This design was run with a modified .lib file in place of the original IHP SG13G2 PDK's. Gate delays, capacitances and power were changed (see the excerpt below), so these are not the results of the original IHP SG13G2. The PDK's .lef, .gds and wire RC files are unchanged.

`config.mk`:
```
export PLATFORM = ihp-sg13g2
export DESIGN_NAME = rsa_frame_loader_flat
export DESIGN_NICKNAME = d
export VERILOG_FILES = /design/src/rtl/rsa_frame_loader_if.sv /design/src/rtl/rsa_frame_loader.sv /design/src/flat_wrapper.sv
export SDC_FILE = /design/constraint.sdc
export NUM_CORES = 1
export LEC_CHECK = 0
export BUFFER_PORTS_ARGS = -buffer_cell sg13g2_buf_2
export CORE_MARGIN = 25
export CORE_UTILIZATION = 29
export DETAILED_ROUTE_END_ITERATION = 8
export LIB_FILES = /design/modified/sg13g2_stdcell_typ_1p20V_25C.lib
export PLACE_DENSITY = 0.52
export SYNTH_ARGS = -nofsm -noshare
export SYNTH_HDL_FRONTEND = slang
export SYNTH_SLANG_ARGS = --single-unit
```
`constraint.sdc`:
```
create_clock -name clk -period 1.4 [get_ports clk]
set_clock_uncertainty 0.2 [all_clocks]
set_input_delay 0.28 -clock clk [delete_from_list [all_inputs] [get_ports clk]]
set_output_delay 0.28 -clock clk [all_outputs]
set_load 0.01 [all_outputs]
```
`src/rtl/rsa_frame_loader_if.sv`:
```
// rtl/rsa_frame_loader_if.sv - byte stream, RSA core and result handshake bundle for rsa_frame_loader
//
// Purpose: groups every non-clock/reset signal of rsa_frame_loader.
// Ports (master = the loader, slave = host/core side):
//   rx_data/rx_valid/rx_ready        inbound frame byte stream
//   input_text/key/mod/go            operands and start pulse to the RSA core
//   done/output_text                 RSA core completion level and result
//   result/result_valid/result_ready captured result handshake
//   err/busy                         status
interface rsa_frame_loader_if #(
  parameter int WordSize = 32
);
  logic [7:0]          rx_data;
  logic                rx_valid;
  logic                rx_ready;
  logic [WordSize-1:0] input_text;
  logic [WordSize-1:0] key;
  logic [WordSize-1:0] mod;
  logic                go;
  logic                done;
  logic [WordSize-1:0] output_text;
  logic [WordSize-1:0] result;
  logic                result_valid;
  logic                result_ready;
  logic                err;
  logic                busy;

  modport master (
    input  rx_data, rx_valid, done, output_text, result_ready,
    output rx_ready, input_text, key, mod, go, result, result_valid, err, busy
  );

  modport slave (
    output rx_data, rx_valid, done, output_text, result_ready,
    input  rx_ready, input_text, key, mod, go, result, result_valid, err, busy
  );
endinterface

```
`src/rtl/rsa_frame_loader.sv`:
```
// rtl/rsa_frame_loader.sv - parses command frames into RSA operands, runs the core, captures the result
//
// Purpose: accepts frames of one command byte plus NB operand bytes (MSB first).
//   0x01 loads key, 0x02 loads mod, 0x03 loads input_text and runs the RSA core,
//   waiting for a rising edge of done (bounded by TIMEOUT cycles) and holding the
//   result until the consumer accepts it.
// Ports:
//   clk    rising-edge clock
//   reset  asynchronous active-low reset
//   bus    rsa_frame_loader_if.master (stream, core, result and status signals)
module rsa_frame_loader #(
  parameter int WordSize = 32,
  parameter int TIMEOUT  = 4096
) (
  input logic               clk,
  input logic               reset,
  rsa_frame_loader_if.master bus
);

  localparam int NB  = WordSize / 8;
  localparam int BCW = $clog2(NB + 1);
  localparam int TCW = $clog2(TIMEOUT + 1);

  typedef enum logic [2:0] {
    ST_IDLE,
    ST_COLLECT,
    ST_START,
    ST_WAIT_DONE,
    ST_RESULT
  } state_t;

  state_t              r_state;
  logic [7:0]          r_cmd;
  logic [BCW-1:0]      r_byte_cnt;
  logic [TCW-1:0]      r_wait_cnt;
  logic [WordSize-1:0] r_asm;
  logic [WordSize-1:0] r_key;
  logic [WordSize-1:0] r_mod;
  logic [WordSize-1:0] r_input_text;
  logic [WordSize-1:0] r_result;
  logic                r_result_valid;
  logic                r_done_q;
  logic                r_go;
  logic                r_err;
  logic                r_busy;
  logic                r_rx_ready;

  logic                w_xfer;
  logic                w_done_rise;
  logic [WordSize-1:0] w_asm_next;

  assign w_xfer      = bus.rx_valid & r_rx_ready;
  assign w_done_rise = bus.done & ~r_done_q;
  // The word including the byte arriving on this edge, so the NB-th byte lands directly in the target.
  assign w_asm_next  = (r_asm << 8) | WordSize'(bus.rx_data);

  always_ff @(posedge clk or negedge reset) begin
    if (!reset) begin
      r_state        <= ST_IDLE;
      r_cmd          <= '0;
      r_byte_cnt     <= '0;
      r_wait_cnt     <= '0;
      r_asm          <= '0;
      r_key          <= '0;
      r_mod          <= '0;
      r_input_text   <= '0;
      r_result       <= '0;
      r_result_valid <= 1'b0;
      r_done_q       <= 1'b0;
      r_go           <= 1'b0;
      r_err          <= 1'b0;
      r_busy         <= 1'b0;
      r_rx_ready     <= 1'b0;
    end else begin
      r_done_q <= bus.done;
      r_go     <= 1'b0;
      r_err    <= 1'b0;
      case (r_state)
        ST_IDLE: begin
          r_rx_ready <= 1'b1;
          if (w_xfer) begin
            if (bus.rx_data == 8'h01 || bus.rx_data == 8'h02 || bus.rx_data == 8'h03) begin
              r_cmd      <= bus.rx_data;
              r_byte_cnt <= '0;
              r_state    <= ST_COLLECT;
              r_busy     <= 1'b1;
            end else begin
              r_err <= 1'b1;
            end
          end
        end

        ST_COLLECT: begin
          if (w_xfer) begin
            r_asm      <= w_asm_next;
            r_byte_cnt <= r_byte_cnt + 1'b1;
            if (r_byte_cnt == BCW'(NB - 1)) begin
              case (r_cmd)
                8'h01: begin
                  r_key   <= w_asm_next;
                  r_state <= ST_IDLE;
                  r_busy  <= 1'b0;
                end
                8'h02: begin
                  r_mod   <= w_asm_next;
                  r_state <= ST_IDLE;
                  r_busy  <= 1'b0;
                end
                8'h03: begin
                  r_input_text <= w_asm_next;
                  r_state      <= ST_START;
                  r_go         <= 1'b1;
                  r_rx_ready   <= 1'b0;
                end
                default: begin
                  r_state <= ST_IDLE;
                  r_busy  <= 1'b0;
                end
              endcase
            end
          end
        end

        ST_START: begin
          r_wait_cnt <= '0;
          r_state    <= ST_WAIT_DONE;
        end

        ST_WAIT_DONE: begin
          // Completion is tested first so it wins over a coincident timeout.
          if (w_done_rise) begin
            r_result       <= bus.output_text;
            r_result_valid <= 1'b1;
            r_state        <= ST_RESULT;
          end else if (r_wait_cnt == TCW'(TIMEOUT - 1)) begin
            r_err      <= 1'b1;
            r_state    <= ST_IDLE;
            r_busy     <= 1'b0;
            r_rx_ready <= 1'b1;
          end else begin
            r_wait_cnt <= r_wait_cnt + 1'b1;
          end
        end

        ST_RESULT: begin
          if (bus.result_ready) begin
            r_result_valid <= 1'b0;
            r_state        <= ST_IDLE;
            r_busy         <= 1'b0;
            r_rx_ready     <= 1'b1;
          end
        end

        default: begin
          r_state    <= ST_IDLE;
          r_busy     <= 1'b0;
          r_rx_ready <= 1'b1;
        end
      endcase
    end
  end

  assign bus.rx_ready     = r_rx_ready;
  assign bus.input_text   = r_input_text;
  assign bus.key          = r_key;
  assign bus.mod          = r_mod;
  assign bus.go           = r_go;
  assign bus.result       = r_result;
  assign bus.result_valid = r_result_valid;
  assign bus.err          = r_err;
  assign bus.busy         = r_busy;

endmodule

```
`src/flat_wrapper.sv`:
```
// flat-port wrapper written by rule: the top's interface ports become plain ports
module rsa_frame_loader_flat 
#(
  parameter int WordSize = 32,
  parameter int TIMEOUT  = 4096
)
  (clk, reset, bus_rx_data, bus_rx_valid, bus_done, bus_output_text, bus_result_ready, bus_rx_ready, bus_input_text, bus_key, bus_mod, bus_go, bus_result, bus_result_valid, bus_err, bus_busy);
  rsa_frame_loader_if #(.WordSize(WordSize)) bus_i ();
  input logic clk;
  input logic reset;
  input wire logic [$bits(bus_i.rx_data)-1:0] bus_rx_data;
  input wire logic [$bits(bus_i.rx_valid)-1:0] bus_rx_valid;
  input wire logic [$bits(bus_i.done)-1:0] bus_done;
  input wire logic [$bits(bus_i.output_text)-1:0] bus_output_text;
  input wire logic [$bits(bus_i.result_ready)-1:0] bus_result_ready;
  output wire logic [$bits(bus_i.rx_ready)-1:0] bus_rx_ready;
  output wire logic [$bits(bus_i.input_text)-1:0] bus_input_text;
  output wire logic [$bits(bus_i.key)-1:0] bus_key;
  output wire logic [$bits(bus_i.mod)-1:0] bus_mod;
  output wire logic [$bits(bus_i.go)-1:0] bus_go;
  output wire logic [$bits(bus_i.result)-1:0] bus_result;
  output wire logic [$bits(bus_i.result_valid)-1:0] bus_result_valid;
  output wire logic [$bits(bus_i.err)-1:0] bus_err;
  output wire logic [$bits(bus_i.busy)-1:0] bus_busy;
  assign bus_i.rx_data = bus_rx_data;
  assign bus_i.rx_valid = bus_rx_valid;
  assign bus_i.done = bus_done;
  assign bus_i.output_text = bus_output_text;
  assign bus_i.result_ready = bus_result_ready;
  assign bus_rx_ready = bus_i.rx_ready;
  assign bus_input_text = bus_i.input_text;
  assign bus_key = bus_i.key;
  assign bus_mod = bus_i.mod;
  assign bus_go = bus_i.go;
  assign bus_result = bus_i.result;
  assign bus_result_valid = bus_i.result_valid;
  assign bus_err = bus_i.err;
  assign bus_busy = bus_i.busy;
  rsa_frame_loader #(.WordSize(WordSize), .TIMEOUT(TIMEOUT)) u_core (.clk(clk), .reset(reset), .bus(bus_i));
endmodule
```
`ihp-sg13g2_excerpts/config.mk`:
```
# Some lines of ihp-sg13g2/config.mk
# The design's config.mk overrides what is set with ?=.
export DONT_USE_CELLS += \
sg13g2_lgcp_1 \
sg13g2_sighold \
sg13g2_slgcp_1 \
sg13g2_dfrbp_2
export IO_PLACER_V ?= Metal2
export IO_PLACER_H ?= Metal3
export CORE_MARGIN ?= 17.5
export PLACE_DENSITY ?= 0.65
export MIN_ROUTING_LAYER    ?= Metal2
export MAX_ROUTING_LAYER    ?= Metal5
```
`ihp-sg13g2_excerpts/tech.lef`:
```
# Some lines of ihp-sg13g2/lef/sg13g2_tech.lef
LAYER Metal2
  TYPE ROUTING ;
  DIRECTION VERTICAL ;
  PITCH 0.48 ;
  WIDTH 0.20 ;
END Metal2
LAYER Metal3
  TYPE ROUTING ;
  DIRECTION HORIZONTAL ;
  PITCH 0.42 ;
  WIDTH 0.20 ;
END Metal3
LAYER Metal4
  TYPE ROUTING ;
  DIRECTION VERTICAL ;
  PITCH 0.48 ;
  WIDTH 0.20 ;
END Metal4
LAYER Metal5
  TYPE ROUTING ;
  DIRECTION HORIZONTAL ;
  PITCH 0.42 ;
  WIDTH 0.20 ;
END Metal5
# Some lines of ihp-sg13g2/lef/sg13g2_stdcell.lef
SITE CoreSite
  CLASS CORE ;
  SIZE 0.48 BY 3.78 ;
END CoreSite
```
`ihp-sg13g2_excerpts/setRC.tcl`:
```
# Some lines of ihp-sg13g2/setRC.tcl
# kohm/um and pF/um, for estimates until the routed wires are extracted.
set_layer_rc -layer Metal2 -resistance 2.53519E-03 -capacitance 1.69121E-04
set_layer_rc -layer Metal3 -resistance 1.54329E-03 -capacitance 1.82832E-04
set_layer_rc -layer Metal4 -resistance 6.31424E-04 -capacitance 1.66454E-04
set_layer_rc -layer Metal5 -resistance 6.84051E-04 -capacitance 8.57431E-05
set_wire_rc -signal -resistance 2.07259E-03 -capacitance 1.73072E-04
set_wire_rc -clock -resistance 2.48603E-03 -capacitance 1.44812E-04
```
`ihp-sg13g2_excerpts/modified/cells.lib`:
```
/* modified .lib (not the original values) */
/* Excerpt of the modified library that the flow read. It holds, for a selection of cell families,
   the type with the most instances after synthesis of run 1. Some cells of the worst setup path
   after synthesis of run 1 are included. Delay tables are given for some arcs of that path, cut to
   the rows and columns near its slews and loads. Where several tables fit an arc's edges, the
   slowest sets its delay; tables that set no delay on this path are left out. Further tables are
   examples, with their first few index points only. Other cells, attributes and tables are omitted.
   */
/* /design/modified/sg13g2_stdcell_typ_1p20V_25C.lib (modified) */
library (sg13g2_stdcell_typ_1p20V_25C) {
  delay_model : table_lookup;
  capacitive_load_unit (1,pf);
  leakage_power_unit : "1pW";
  time_unit : "1ns";
  voltage_unit : "1V";
  input_threshold_pct_fall : 50;
  input_threshold_pct_rise : 50;
  nom_voltage : 1.2;
  output_threshold_pct_fall : 50;
  output_threshold_pct_rise : 50;
  slew_lower_threshold_pct_fall : 20;
  slew_lower_threshold_pct_rise : 20;
  slew_upper_threshold_pct_fall : 80;
  slew_upper_threshold_pct_rise : 80;
  power_lut_template (POWER_7x7ds1) {
    variable_1 : input_transition_time;
    variable_2 : total_output_net_capacitance;
  }
  lu_table_template (TIMING_DELAY_7x7ds1) {
    variable_1 : input_net_transition;
    variable_2 : total_output_net_capacitance;
  }
  power_lut_template (passive_POWER_7x1ds1) {
    variable_1 : input_transition_time;
  }
  cell (sg13g2_a21oi_1) {
    area : 9.072;
    cell_leakage_power : 58.3833;
    pin (Y) {
      direction : "output";
      function : "!((A1*A2)+B1)";
      max_capacitance : 0.3;
      timing () {
        related_pin : "A1";
        timing_sense : negative_unate;
        timing_type : combinational;
        cell_rise (TIMING_DELAY_7x7ds1) {
          index_1 ("0.0186, 0.0966");
          index_2 ("0.001, 0.0234, 0.039");
          values ( \
            "0.0445647, 0.169768, 0.255299", \
            "0.0690154, 0.200604, 0.286538" \
          );
        }
      }
    }
    pin (A1) {
      direction : "input";
      capacitance : 0.00301392;
    }
    pin (A2) {
      direction : "input";
      capacitance : 0.00304949;
    }
    pin (B1) {
      direction : "input";
      capacitance : 0.00287829;
    }
  }
  cell (sg13g2_and2_1) {
    area : 9.072;
    cell_leakage_power : 123.849;
    pin (X) {
      direction : "output";
      function : "(A*B)";
      max_capacitance : 0.3;
    }
    pin (A) {
      direction : "input";
      capacitance : 0.00292394;
    }
    pin (B) {
      direction : "input";
      capacitance : 0.00291654;
    }
  }
  cell (sg13g2_and4_1) {
    area : 14.5152;
    pin (X) {
      direction : "output";
      function : "(A*B*C*D)";
      max_capacitance : 0.3;
      timing () {
        related_pin : "C";
        timing_sense : positive_unate;
        timing_type : combinational;
        cell_rise (TIMING_DELAY_7x7ds1) {
          index_1 ("0.0186, 0.0966, 0.174");
          index_2 ("0.001, 0.0234");
          values ( \
            "0.143818, 0.232026", \
            "0.173824, 0.262338", \
            "0.196695, 0.286426" \
          );
        }
      }
    }
    pin (A) {
      direction : "input";
      capacitance : 0.00272524;
    }
    pin (B) {
      direction : "input";
      capacitance : 0.00287016;
    }
    pin (C) {
      direction : "input";
      capacitance : 0.00286487;
    }
    pin (D) {
      direction : "input";
      capacitance : 0.00287402;
    }
  }
  cell (sg13g2_buf_8) {
    area : 23.5872;
    cell_leakage_power : 685.763;
    pin (X) {
      direction : "output";
      function : "A";
      max_capacitance : 2.4;
      timing () {
        related_pin : "A";
        timing_sense : positive_unate;
        timing_type : combinational;
        cell_rise (TIMING_DELAY_7x7ds1) {
          index_1 ("0.0186, 0.0966");
          index_2 ("0.001, 0.1872");
          values ( \
            "0.0586639, 0.135147", \
            "0.0983624, 0.17608" \
          );
        }
      }
      internal_power () {
        related_pin : "A";
        rise_power (POWER_7x7ds1) {
          index_1 ("0.0186, 0.0966, 0.174");
          index_2 ("0.001, 0.1872");
          values ( \
            "0.0317392, 0.0353691", \
            "0.0311139, 0.0336257", \
            "0.0315046, 0.0331" \
          );
        }
      }
    }
    pin (A) {
      direction : "input";
      capacitance : 0.00745223;
    }
  }
  cell (sg13g2_dfrbpq_1) {
    area : 48.9888;
    cell_leakage_power : 459.464;
    pin (Q) {
      direction : "output";
      function : "IQ";
      max_capacitance : 0.3;
      timing () {
        related_pin : "CLK";
        timing_sense : non_unate;
        timing_type : rising_edge;
        cell_rise (TIMING_DELAY_7x7ds1) {
          index_1 ("0.0186, 0.0966, 0.174");
          index_2 ("0.001, 0.0234, 0.039");
          values ( \
            "0.12505, 0.177245, 0.211898", \
            "0.155106, 0.207762, 0.242507", \
            "0.175642, 0.2282, 0.262937" \
          );
        }
      }
    }
    pin (CLK) {
      direction : "input";
      capacitance : 0.00310204;
      internal_power () {
        rise_power (passive_POWER_7x1ds1) {
          index_1 ("0.0186, 0.0966, 0.174");
          values ( \
            "0.00629668, 0.00607648, 0.00609153" \
          );
        }
      }
    }
    pin (D) {
      direction : "input";
      capacitance : 0.00158997;
    }
    pin (RESET_B) {
      direction : "input";
      capacitance : 0.00569706;
    }
    ff (IQ,IQN) {
      clear : "RESET_B'";
      clocked_on : "CLK";
      next_state : "D";
    }
  }
  cell (sg13g2_inv_1) {
    area : 5.4432;
    cell_leakage_power : 40.322;
    pin (Y) {
      direction : "output";
      function : "!(A)";
      max_capacitance : 0.3;
      timing () {
        related_pin : "A";
        timing_sense : negative_unate;
        timing_type : combinational;
        cell_rise (TIMING_DELAY_7x7ds1) {
          index_1 ("0.0186, 0.0966, 0.174");
          index_2 ("0.001, 0.0234, 0.039");
          values ( \
            "0.0250889, 0.103574, 0.156327", \
            "0.0485967, 0.155402, 0.210257", \
            "0.0603403, 0.196457, 0.257709" \
          );
        }
      }
    }
    pin (A) {
      direction : "input";
      capacitance : 0.00243733;
    }
  }
  cell (sg13g2_mux2_1) {
    area : 18.144;
    cell_leakage_power : 150.267;
    pin (X) {
      direction : "output";
      function : "(!S*A0)+(S*A1)";
      max_capacitance : 0.3;
      timing () {
        related_pin : "S";
        timing_sense : negative_unate;
        timing_type : combinational;
        when : "(A0 * !A1)";
        cell_fall (TIMING_DELAY_7x7ds1) {
          index_1 ("0.0186, 0.0966");
          index_2 ("0.001, 0.0234, 0.039");
          values ( \
            "0.0970249, 0.143279, 0.168568", \
            "0.120394, 0.166598, 0.191972" \
          );
        }
      }
      internal_power () {
        related_pin : "S";
        rise_power (POWER_7x7ds1) {
          index_1 ("0.0186, 0.0966, 0.174");
          index_2 ("0.001, 0.0234");
          values ( \
            "0.00653527, 0.00680931", \
            "0.00646951, 0.00672965", \
            "0.00644705, 0.00665621" \
          );
        }
      }
    }
    pin (A0) {
      direction : "input";
      capacitance : 0.00216883;
    }
    pin (A1) {
      direction : "input";
      capacitance : 0.00225;
    }
    pin (S) {
      direction : "input";
      capacitance : 0.00393924;
    }
  }
  cell (sg13g2_nand2_1) {
    area : 7.2576;
    cell_leakage_power : 47.9349;
    pin (Y) {
      direction : "output";
      function : "!(A*B)";
      max_capacitance : 0.3;
      timing () {
        related_pin : "A";
        timing_sense : negative_unate;
        timing_type : combinational;
        cell_fall (TIMING_DELAY_7x7ds1) {
          index_1 ("0.0186, 0.0966");
          index_2 ("0.001, 0.0234");
          values ( \
            "0.0295463, 0.121659", \
            "0.0518726, 0.162287" \
          );
        }
      }
    }
    pin (A) {
      direction : "input";
      capacitance : 0.00265506;
    }
    pin (B) {
      direction : "input";
      capacitance : 0.00273987;
    }
  }
  cell (sg13g2_nor2_1) {
    area : 7.2576;
    cell_leakage_power : 53.071;
    pin (Y) {
      direction : "output";
      function : "!(A+B)";
      max_capacitance : 0.3;
    }
    pin (A) {
      direction : "input";
      capacitance : 0.00322312;
    }
    pin (B) {
      direction : "input";
      capacitance : 0.0030942;
    }
  }
  cell (sg13g2_nor3_2) {
    area : 16.3296;
    pin (Y) {
      direction : "output";
      function : "!(A+B+C)";
      max_capacitance : 0.6;
      timing () {
        related_pin : "B";
        timing_sense : negative_unate;
        timing_type : combinational;
        cell_rise (TIMING_DELAY_7x7ds1) {
          index_1 ("0.0966, 0.174, 0.3294");
          index_2 ("0.001, 0.0468");
          values ( \
            "0.0713949, 0.23879", \
            "0.083044, 0.25974", \
            "0.0974536, 0.299741" \
          );
        }
      }
    }
    pin (A) {
      direction : "input";
      capacitance : 0.00610527;
    }
    pin (B) {
      direction : "input";
      capacitance : 0.00609691;
    }
    pin (C) {
      direction : "input";
      capacitance : 0.00590616;
    }
  }
  cell (sg13g2_o21ai_1) {
    area : 9.072;
    cell_leakage_power : 67.1192;
    pin (Y) {
      direction : "output";
      function : "!((A1+A2)*B1)";
      max_capacitance : 0.3;
      timing () {
        related_pin : "A1";
        timing_sense : negative_unate;
        timing_type : combinational;
        cell_rise (TIMING_DELAY_7x7ds1) {
          index_1 ("0.0186, 0.0966");
          index_2 ("0.001, 0.0234");
          values ( \
            "0.0568153, 0.190083", \
            "0.0810461, 0.217627" \
          );
        }
      }
    }
    pin (A1) {
      direction : "input";
      capacitance : 0.00276467;
    }
    pin (A2) {
      direction : "input";
      capacitance : 0.00273929;
    }
    pin (B1) {
      direction : "input";
      capacitance : 0.0026319;
    }
  }
  cell (sg13g2_or4_1) {
    area : 14.5152;
    cell_leakage_power : 58.3312;
    pin (X) {
      direction : "output";
      function : "(A+B+C+D)";
      max_capacitance : 0.3;
      timing () {
        related_pin : "A";
        timing_sense : positive_unate;
        timing_type : combinational;
        cell_rise (TIMING_DELAY_7x7ds1) {
          index_1 ("0.0186, 0.0966, 0.174");
          index_2 ("0.001, 0.0234");
          values ( \
            "0.049987, 0.101521", \
            "0.0818662, 0.133287", \
            "0.103895, 0.15623" \
          );
        }
      }
    }
    pin (A) {
      direction : "input";
      capacitance : 0.002769;
    }
    pin (B) {
      direction : "input";
      capacitance : 0.00267195;
    }
    pin (C) {
      direction : "input";
      capacitance : 0.0026369;
    }
    pin (D) {
      direction : "input";
      capacitance : 0.00254905;
    }
  }
}
```
# results with the modified .lib
* Yosys cells after proc, flatten, opt, wreduce, memory -nomap -nowiden
Index checks and enable logic that the tools add are counted.
** Operators by class
- $add $sub $neg :: 2
- Eq/ne operators :: 24
- Mux-type cells :: 43
- Bitwise operators :: 5
- Reduce and logical (&&, ||, !) cells :: 18
** Operators by type and width (count)
- equality test 8 x 2 -> 1 bit (second input constant) :: 4
- OR 32 x 8 -> 32 bit :: 1
- two-way mux 3 bit :: 10
- two-way mux 13 bit :: 2
- one-hot mux 13 bit (2 select lines) :: 1
- two-way mux 1 bit :: 23
- equality test 8 x 1 -> 1 bit (second input constant) :: 2
- AND reduction 4 bit :: 4
- one-hot mux 3 bit (5 select lines) :: 1
- != test 2 x 1 -> 1 bit (second input constant) :: 7
- adder 13 x 1 -> 13 bit (second input constant) :: 1
- equality test 13 x 12 -> 1 bit (second input constant) :: 1
- equality test 3 x 2 -> 1 bit (second input constant) :: 3
- AND reduction 3 bit :: 3
- AND reduction 9 bit :: 1
- != test 2 bit (second input constant) :: 4
- AND reduction 7 bit :: 1
- one-hot mux 3 bit (2 select lines) :: 1
- AND reduction 6 bit :: 1
- nonzero test 2 bit :: 3
- one-hot mux 1 bit (5 select lines) :: 1
- one-hot mux 1 bit (2 select lines) :: 2
- one-hot mux 1 bit (4 select lines) :: 1
- AND reduction 2 bit :: 2
- 9 further kinds :: 12
** Word-level totals
- Register bits :: 185
- Input bits :: 45
- Output and inout port bits :: 133
- Word-level logic and storage cells :: 107

* Logic depth before layout (Yosys ltp)
Gate-level depths: netlist of run 1.
- Depth after elaboration :: 6
- Depth in mapped cells :: 8
- Gate-level depth less buffers :: 5

* Worst setup path after synthesis of run 1
Ideal clock, no wire load.
- Path kind :: input to register
- From :: input bus_rx_valid
- To :: register u_core.r_key[10], in the netlist u_core.bus.key[10]
- Setup time :: 95 ps
- Arrival :: 996 ps
- Data required time :: 1105 ps
- Path slack :: 109 ps
- Stages on the path :: 6
- Buffers on the path :: 2
- Cells stage by stage :: nand2_1 > nor3_2 > and4_1 > buf_8 > buf_8 > mux2_1
** Between the ends
- Longest elaborated chain between the ends :: 2
** RTL lines
- from (decl) :: RTL line flat_wrapper.sv:12 : input wire logic [$bits(bus_i.rx_valid)-1:0] bus_rx_valid;
- bitwise AND 1 bit :: RTL line rsa_frame_loader.sv:52 : assign w_xfer = bus.rx_valid & r_rx_ready;
- AND reduction 4 bit (no source line)
- to (signal assigned) :: RTL line rsa_frame_loader.sv:100 : r_key <= w_asm_next;
- to (decl) :: RTL line rsa_frame_loader.sv:37 : logic [WordSize-1:0] r_key;
No other way between the ends.
A chain may end at the register's enable or synchronous reset.

* Worst setup path after layout of run 1
- From :: register u_core.r_cmd[6]
- To :: register u_core.r_mod[27], in the netlist u_core.bus.mod[27]
** Between the ends
- Longest elaborated chain between the ends :: 2
** RTL lines
- from (decl) :: RTL line rsa_frame_loader.sv:33 : logic [7:0] r_cmd;
- from (signal assigned) :: RTL line rsa_frame_loader.sv:83 : r_cmd <= bus.rx_data;
- equality test 8 x 2 -> 1 bit :: RTL line rsa_frame_loader.sv:98 : case (r_cmd)
- AND reduction 4 bit (no source line)
- to (signal assigned) :: RTL line rsa_frame_loader.sv:105 : r_mod <= w_asm_next;
- to (decl) :: RTL line rsa_frame_loader.sv:38 : logic [WordSize-1:0] r_mod;
No other way between the ends.

* Cells and area after synthesis of run 1, for the excerpt's cell types
** Instances and area
- dfrbpq_1 :: count 185, area 9062.9 sq um
- mux2_1 :: count 157, area 2848.6 sq um
- nand2_1 :: count 19, area 137.9 sq um
- o21ai_1 :: count 15, area 136.1 sq um
- buf_8 :: count 13, area 306.6 sq um
- nor2_1 :: count 12, area 87.1 sq um
- and2_1 :: count 10, area 90.7 sq um
- inv_1 :: count 10, area 54.4 sq um
- a21oi_1 :: count 9, area 81.6 sq um
- or4_1 :: count 6, area 87.1 sq um
- nor3_2 :: count 3, area 49.0 sq um
- and4_1 :: count 2, area 29.0 sq um
- other types (19) :: count 86, area 852.7 sq um
- all cells :: count 527, area 13823.8 sq um

* Slew, load and delay along the worst setup path after synthesis of run 1
Ideal clock, no wire load.
** Start of the path
- Path kind :: input to register
- Arrival at the input port :: 0.2800 ns
** Arcs
- nand2_1 :: arc A to Y, edge in and out rise to fall, input slew 0.0000 ns, fanout 5, load 0.0168 pF, cell delay 0.0861 ns
- nor3_2 :: arc B to Y, edge in and out fall to rise, input slew 0.1054 ns, fanout 7, load 0.0200 pF, cell delay 0.1426 ns
- and4_1 :: arc C to X, edge in and out rise to rise, input slew 0.1316 ns, fanout 1, load 0.0076 pF, cell delay 0.2103 ns
- buf_8 :: arc A to X, edge in and out rise to rise, input slew 0.0606 ns, fanout 5, load 0.0307 pF, cell delay 0.0923 ns
- buf_8 :: arc A to X, edge in and out rise to rise, input slew 0.0320 ns, fanout 10, load 0.0398 pF, cell delay 0.0815 ns
- mux2_1 :: arc S to X, edge in and out rise to fall, input slew 0.0353 ns, fanout 1, load 0.0016 pF, cell delay 0.1033 ns
** End of the path
- Arrival :: 0.9960 ns
- Data required time :: 1.1052 ns
- Path slack :: 0.1091 ns

# results with the modified .lib
==> impl_metrics.env, run 1 <==
export IMPL_outcome="finished with violations"
export IMPL_violations="fanout limit"
export IMPL_cts_max_path_buffers=3
export IMPL_ant_nets=0
export IMPL_diodes=0
export IMPL_syn_inst=527
export IMPL_p_per_area_nw_per_um2=592.0
export IMPL_synth_area_leaders="dfrbpq_1 66%, mux2_1 21%, buf_8 2.2%, nand2_1 1.0%, nand3_1 0.98%"
export IMPL_cp_start_kind="register"
export IMPL_clk_pin_slew_worst_paths_ns=0.03
export IMPL_gp_congestion=0.5858
export IMPL_area_growth_syn_to_layout_pct=33.19
export IMPL_n_tap_cell=0
export IMPL_final_setup_tns_ns=0
export IMPL_drive_gt1_frac=0.3300
export IMPL_syn_avg_cell_area_um2=26.23
export IMPL_tritoncts="done"
export IMPL_wl_per_cell_um=33.93
export IMPL_vias=5106
export IMPL_core_area_um2=46850
export IMPL_via_per_inst=5.731
export IMPL_final_max_slew_viol_count=0
export IMPL_ys_types=31
export IMPL_postLayoutCoreUtil=0.3930
export IMPL_hold_path_class="in -> reg"
export IMPL_syn_area_um2=13820
export IMPL_crit_arrival_ns=1.45
export IMPL_rows=57
export IMPL_start_util=0.2951
export IMPL_max_slew_margin=0.8912
export IMPL_grt_usage=0.05537
export IMPL_numCtsBuffers=49
export IMPL_synth_warnings=1
export IMPL_drtIter0Drc=184
export IMPL_seqCellArea_um2=9063
export IMPL_leakage_nw=1031
export IMPL_grt_ovfl_total=0
export IMPL_nNetsFinal=931
export IMPL_fin_crit_sh=0.9767
export IMPL_syn_nets=572
export IMPL_die_x_um=268.3
export IMPL_wirelength_um=30240
export IMPL_cp_required_ns=1.49
export IMPL_die_h_um=268.3
export IMPL_htreeDepth=5
export IMPL_layout_commonest_cell="buf_2"
export IMPL_hold_ws_ns=0.01414
export IMPL_grt_max_degree=17
export IMPL_finalHoldViolCount=0
export IMPL_final_min_clock_period_ns=1.367
export IMPL_dieArea_um2=72000
export IMPL_yosysTopAreaCellShare=0.6556
export IMPL_worstSetupPathType="reg -> reg"
export IMPL_yosysTopAreaCell="dfrbpq_1"
export IMPL_crit_chain="nor4_2 -> nand3_1 -> nor3_2 -> and4_2 -> buf_8 -> buf_1 -> mux2_1"
export IMPL_drv_fanout=1
export IMPL_dp_final_hpwl_um=23160
export IMPL_setup_viol=0
export IMPL_max_freq_mhz=731.3
export IMPL_yosysSeqAreaShare=0.6556
export IMPL_clock_latency_ns=0.37
export IMPL_worst_pin_slew_ns=0.2728
export IMPL_cpMaxStageDelayCell="and4_2"
export IMPL_drt_pass1_iterations=4
export IMPL_multi_input_area_um2=4280
export IMPL_power_mw=10.90
export IMPL_max_stage_delay_ns=0.25
export IMPL_antenna_found_initial=0
export IMPL_peakVddDrop_uv=8596
export IMPL_critPathMaxFanout=4
export IMPL_io_pins=178
export IMPL_maxCapViolations=0
export IMPL_fillers=2800
export IMPL_grt_pass1_wl_um=44680
export IMPL_drcViolationCount=0
export IMPL_cts_root_buf="buf_8"
export IMPL_clkSinkCount=185
export IMPL_first_global_vias=5757
export IMPL_port_buffers=177
export IMPL_layout_common_cells="210 x buf_2, 185 x dfrbpq_1, 157 x mux2_1"
export IMPL_ys_ff_latch=185
export IMPL_end_kind="register"
[metrics by stage]
stage               instances  area, µm²  setup slack [ns]
detailed placement        790      15890           -0.1399
floorplan                 527      13820            0.1091
global route              891      18410         -0.001318
finish                    891      18410           0.03262
global placement          790      15890           -0.1147
CTS                       889      18230          0.002681
[worst paths after layout]
path / depth (start not counted) / endpoint / from / slack (ns)
min reg2reg: 1 / u_core.bus.mod[28] / u_core.bus.mod[28] / 0.03
max: 7 / u_core.bus.mod[27] / u_core.r_cmd[6] / 0.03
min: 3 / u_core.bus.mod[1] / bus_rx_data[1] / 0.01
max reg2reg: 7 / u_core.bus.mod[27] / u_core.r_cmd[6] / 0.03
min in group asynchronous: 2 / u_core.bus.input_text[17] / reset / 0.29
max in group asynchronous: 5 / u_core.r_wait_cnt[12] / reset / 0.15
[flip-flops by register name, indices dropped and copies added, names as in the netlist, 8 cells and up]
name / count
u_core.bus.input_text: 32
u_core.bus.key: 32
u_core.bus.mod: 32
u_core.bus.result: 32
u_core.r_asm: 24
u_core.r_cmd: 8
u_core.r_wait_cnt: 13
[report_power, final]
group | total (mW) | switching, mW | internal, mW
combinational | 1.17 | 0.579 | 0.586
clock | 4.74 | 1.67 | 3.07
sequential | 5.00 | 0.424 | 4.57
[repair_timing]
action | 4_1_cts | 5_1_grt
endpoints found under the hold margin | 68 | 0
endpoints found under the setup margin | 78 | 82
pin swaps | 1 | 3
hold buffers | 43 | 0
resized for setup | 5 | 28
setup buffers | 0 | 3
[logic make-up after synthesis]
| group | synth area share |
|---|---|
| mux | 0.2061 |
| flops | 0.6556 |
| simple gates | 0.07809 |
| buf+inv | 0.03636 |
| compound gates | 0.02388 |
[layer usage]
| metal | part of all wire | track usage | routed length [µm] | up-vias |
|---|---|---|---|---|
| Metal1 | - | - | - | 2747 |
| Metal2 | 0.48 | 0.1204 | 14620 | 2342 |
| Metal3 | 0.51 | 0.1024 | 15560 | 17 |
| Metal4 | 0.0020 | 0 | 60 | 0 |
| Metal5 | 0 | 0 | 0 | - |
[critical path, delay by kind of cell, from the launching register on]
kind	cells	cell delay [ns]
flops	1	0.14
simple gates	4	0.61
buf+inv	2	0.22
mux	1	0.12
[cell type report]
cell class / count / area share
Inverter: 10 / 0.002956
Clock buffer: 56 / 0.08721
Timing Repair Buffer: 337 / 0.1852
Multi-Input combinational cell: 303 / 0.2325
Sequential cell: 185 / 0.4922
[synth_stat cells]
library cell and instances:
o21ai_1 15, or3_1 1, a22oi_1 2, nor3_2 3
nand3b_1 2, and4_1 2, nand2b_1 6, buf_2 10
and3_1 1, nor3_1 10, a21oi_1 9, inv_1 10
nor2b_2 1, mux2_1 157, a21oi_2 1, nor2_1 12
nand3_1 15, or2_1 4, a21o_1 6, and2_1 10
buf_8 13, buf_1 5, nor4_1 3, nor2_2 2
nand4_1 9, or4_1 6, nand2_1 19, nand2_2 1
nor2b_1 6, buf_4 1, dfrbpq_1 185
Power figures use the tool's default switching activity.
==> run 2, diff against run 1 <==
--- a/config.mk
+++ b/config.mk
@@ -5,12 +5,15 @@
 export SDC_FILE = /design/constraint.sdc
 export NUM_CORES = 1
 export LEC_CHECK = 0
+export ABC_AREA = 1
 export BUFFER_PORTS_ARGS = -buffer_cell sg13g2_buf_2
+export CELL_PAD_IN_SITES_DETAIL_PLACEMENT = 1
+export CELL_PAD_IN_SITES_GLOBAL_PLACEMENT = 2
 export CORE_MARGIN = 25
 export CORE_UTILIZATION = 29
 export DETAILED_ROUTE_END_ITERATION = 8
 export LIB_FILES = /design/modified/sg13g2_stdcell_typ_1p20V_25C.lib
-export PLACE_DENSITY = 0.52
+export PLACE_DENSITY = 0.71
 export SYNTH_ARGS = -nofsm -noshare
 export SYNTH_HDL_FRONTEND = slang
 export SYNTH_SLANG_ARGS = --single-unit
==> constraint.sdc (replaced) <==
create_clock -name clk -period 1.4 [get_ports clk]
set_clock_uncertainty 0.2 [all_clocks]
set_input_delay 0.28 -clock clk [delete_from_list [all_inputs] [get_ports clk]]
set_output_delay 0.28 -clock clk [all_outputs]
set_load 0.005 [all_outputs]
# results with the modified .lib
==> impl_metrics.env, run 2 <==
export IMPL_cts_root_buf="buf_8"
export IMPL_layout_commonest_cell="buf_2"
export IMPL_multi_input_area_um2=3801
export IMPL_drv_fanout=1
export IMPL_peakVddDrop_uv=11990
export IMPL_antenna_found_initial=0
export IMPL_tritoncts="done"
export IMPL_pwr_share_seq=0.433
export IMPL_p_sw_frac=0.2443
export IMPL_place_area_um2=15880
export IMPL_yosysTopAreaCell="dfrbpq_1"
export IMPL_yosysTopAreaCellShare=0.6758
export IMPL_yosys_area_share_simple=0.1361
export IMPL_ys_ff_latch=185
export IMPL_critPathMaxFanout=5
export IMPL_outcome="finished with violations"
export IMPL_crit_chain="nand2_2 -> nor3_2 -> nand4_1 -> nor3_2 -> nand3_1 -> nor3_2 -> nor2b_2 -> nor2_2 -> buf_2 -> mux2_2"
export IMPL_setup_viol=2
export IMPL_crit_buf_inv=1
export IMPL_start_util=0.2953
export IMPL_p_per_area_nw_per_um2=556.0
export IMPL_worst_pin_slew_ns=0.2305
export IMPL_end_kind="register"
export IMPL_seqCellArea_um2=9067
export IMPL_clockPowerShare=0.455
export IMPL_max_slew_margin=0.9081
export IMPL_final_min_clock_period_ns=1.409
export IMPL_p_switching_mw=2.555
export IMPL_grt_pass1_wl_um=48920
export IMPL_fillers=3059
export IMPL_max_stage_delay_ns=0.15
export IMPL_ant_nets=0
export IMPL_max_freq_mhz=709.5
export IMPL_leakage_nw=929.8
export IMPL_clkSinkCount=185
export IMPL_worst_slack_ns=-0.009393
export IMPL_core_area_um2=45420
export IMPL_syn_inst=683
export IMPL_hold_path_class="reg -> reg"
export IMPL_gp_congestion=0.5229
export IMPL_grt_max_degree=17
export IMPL_vias=6079
export IMPL_ys_types=25
export IMPL_crit_arrival_ns=1.49
export IMPL_yosysMostFrequentCell="dfrbpq_1"
export IMPL_power_internal_mw=7.904
export IMPL_yosysSeqAreaShare=0.6758
export IMPL_die_h_um=265.0
export IMPL_synth_comb_area_leader="simple AND/OR/NAND/NOR gates"
export IMPL_area_growth_syn_to_layout_pct=40.29
export IMPL_fin_area_um2=18810
export IMPL_port_buffers=177
export IMPL_dp_final_hpwl_um=25440
export IMPL_io_pins=178
export IMPL_cp_start_kind="register"
export IMPL_wirelength_um=33490
export IMPL_postLayoutCoreUtil=0.4142
export IMPL_ys_top_cells_by_count="185 x dfrbpq_1, 146 x nand2_1, 130 x o21ai_1"
export IMPL_cp_required_ns=1.48
export IMPL_synth_ff_type="dfrbpq_1"
export IMPL_clock_latency_ns=0.38
export IMPL_synth_compound_area_frac=0.09390
export IMPL_first_global_vias=6484
export IMPL_finalHoldViolCount=0
export IMPL_nNetsFinal=1126
export IMPL_syn_nets=728
export IMPL_grt_ovfl_total=0
export IMPL_syn_area_um2=13410
export IMPL_synth_area_leaders="dfrbpq_1 68%, o21ai_1 8.8%, nand2_1 7.9%, mux2_1 4.7%, inv_1 2.6%"
export IMPL_worstSetupPathType="reg -> reg"
export IMPL_yosys_area_share_xor_xnor=0
export IMPL_rows=56
export IMPL_n_tap_cell=0
export IMPL_synth_area_mux_share=0.04884
export IMPL_dieArea_um2=70250
export IMPL_synth_warnings=1
export IMPL_drive_gt1_frac=0.3073
export IMPL_layout_common_cells="221 x buf_2, 183 x dfrbpq_1, 141 x nand2_1"
export IMPL_crit_top_cell="nor3_2"
export IMPL_grt_usage=0.06214
export IMPL_maxCapViolations=0
export IMPL_drcViolationCount=0
export IMPL_clk_pin_slew_worst_paths_ns=0.03
export IMPL_cts_max_path_buffers=3
export IMPL_syn_avg_cell_area_um2=19.63
export IMPL_die_x_um=265.0
export IMPL_drtIter0Drc=239
export IMPL_violations="fanout limit, setup timing"
export IMPL_cpMaxStageDelayCell="dfrbpq_2"
export IMPL_drt_pass1_iterations=4
export IMPL_fin_crit_sh=1.007
export IMPL_comb_power_share=0.111
export IMPL_wl_per_cell_um=30.80
export IMPL_htreeDepth=5
export IMPL_cp_top_family="simple AND/OR/NAND/NOR gates"
export IMPL_diodes=0
export IMPL_final_max_slew_viol_count=0
export IMPL_rsz0062_at_grt="true"
export IMPL_via_per_inst=5.592
export IMPL_numCtsBuffers=49
run 2: changes by cell type after synthesis, sizes merged, moves of 6 or more:
cell	previous run	this run
mux2	157	36
a21o	6	0
nand2	20	148
inv	10	64
o21ai	15	130
nand3	15	7
and2	10	0
nor2	14	31
or4	6	0
nand4	9	3
run 2: metal layers:
layer | wire length (µm) | track usage
Metal3 | 13090 | 0.08967
Metal5 | 0 | 0
Metal4 | 206 | 0
Metal2 | 20180 | 0.1670
run 2: power by group through the flow:
stage / logic, mW / clock network [mW] / registers, mW
2_1_floorplan: 0.505 / 0 / 4.55
3_3_place_gp: 1.02 / 0 / 4.57
3_5_place_dp: 1.04 / 0 / 4.57
4_1_cts: 1.12 / 4.85 / 4.53
5_1_grt: 1.34 / 5.08 / 4.57
6_report: 1.16 / 4.76 / 4.53
run 2: worst paths after layout:
path	startpoint	endpoint	slack, ns	depth (start not counted)
worst max-delay path	u_core.r_wait_cnt[0]	u_core.r_wait_cnt[0]	-0.009	10
worst min-delay path	u_core.r_cmd[4]	u_core.r_cmd[4]	0.02	2
worst max register to register	u_core.r_wait_cnt[0]	u_core.r_wait_cnt[0]	-0.009	10
worst min register to register	u_core.r_cmd[4]	u_core.r_cmd[4]	0.02	2
max in group asynchronous	reset	u_core.r_asm[4]	0.10	4
min in group asynchronous	reset	u_core.bus.mod[4]	0.36	2
run 2: cells by family after synthesis:
| logic type | count (synthesis) |
|---|---|
| AND/OR/NAND/NOR | 229 |
| flip-flops | 185 |
| AO/OA/AOI/OAI | 138 |
| buffers and inverters | 95 |
| multiplexers | 36 |
run 2: timing repair:
item | CTS | global route
resized for setup | 10 | 64
pin swaps | 0 | 6
setup buffers | 3 | 12
hold endpoints to repair | 52 | 3
hold buffers | 43 | 3
setup endpoints to repair | 83 | 124
run 2: area by class of cell:
type / instances / area share
repair buffers: 378 / 0.2111
inverters: 64 / 0.01919
flip-flops and latches: 185 / 0.4819
multi-input cells: 403 / 0.2020
clock buffers: 57 / 0.08574
run 2: tightest hold or removal path, stage by stage (launching register included):
cell and delay, ns:
dfrbpq_1 0.14, inv_2 0.04, nor2_1 0.03
run 2: stage by stage:
stage / total power, mW / hold WS, ns / setup WS, ns / TNS [ns] / cells
finish: 10.46 / 0.02396 / -0.009393 / -0.01582 / 1087
global route: 10.99 / 0.02961 / -0.1473 / -1.890 / 1087
CTS: 10.50 / 0.01103 / -0.003012 / -0.007705 / 1075
detailed placement: 5.610 / 0.02427 / -0.1869 / -11.40 / 972
global placement: 5.591 / 0.02268 / -0.1239 / -7.771 / 972
floorplan: 5.050 / 0.01332 / -0.06024 / -0.2908 / 683
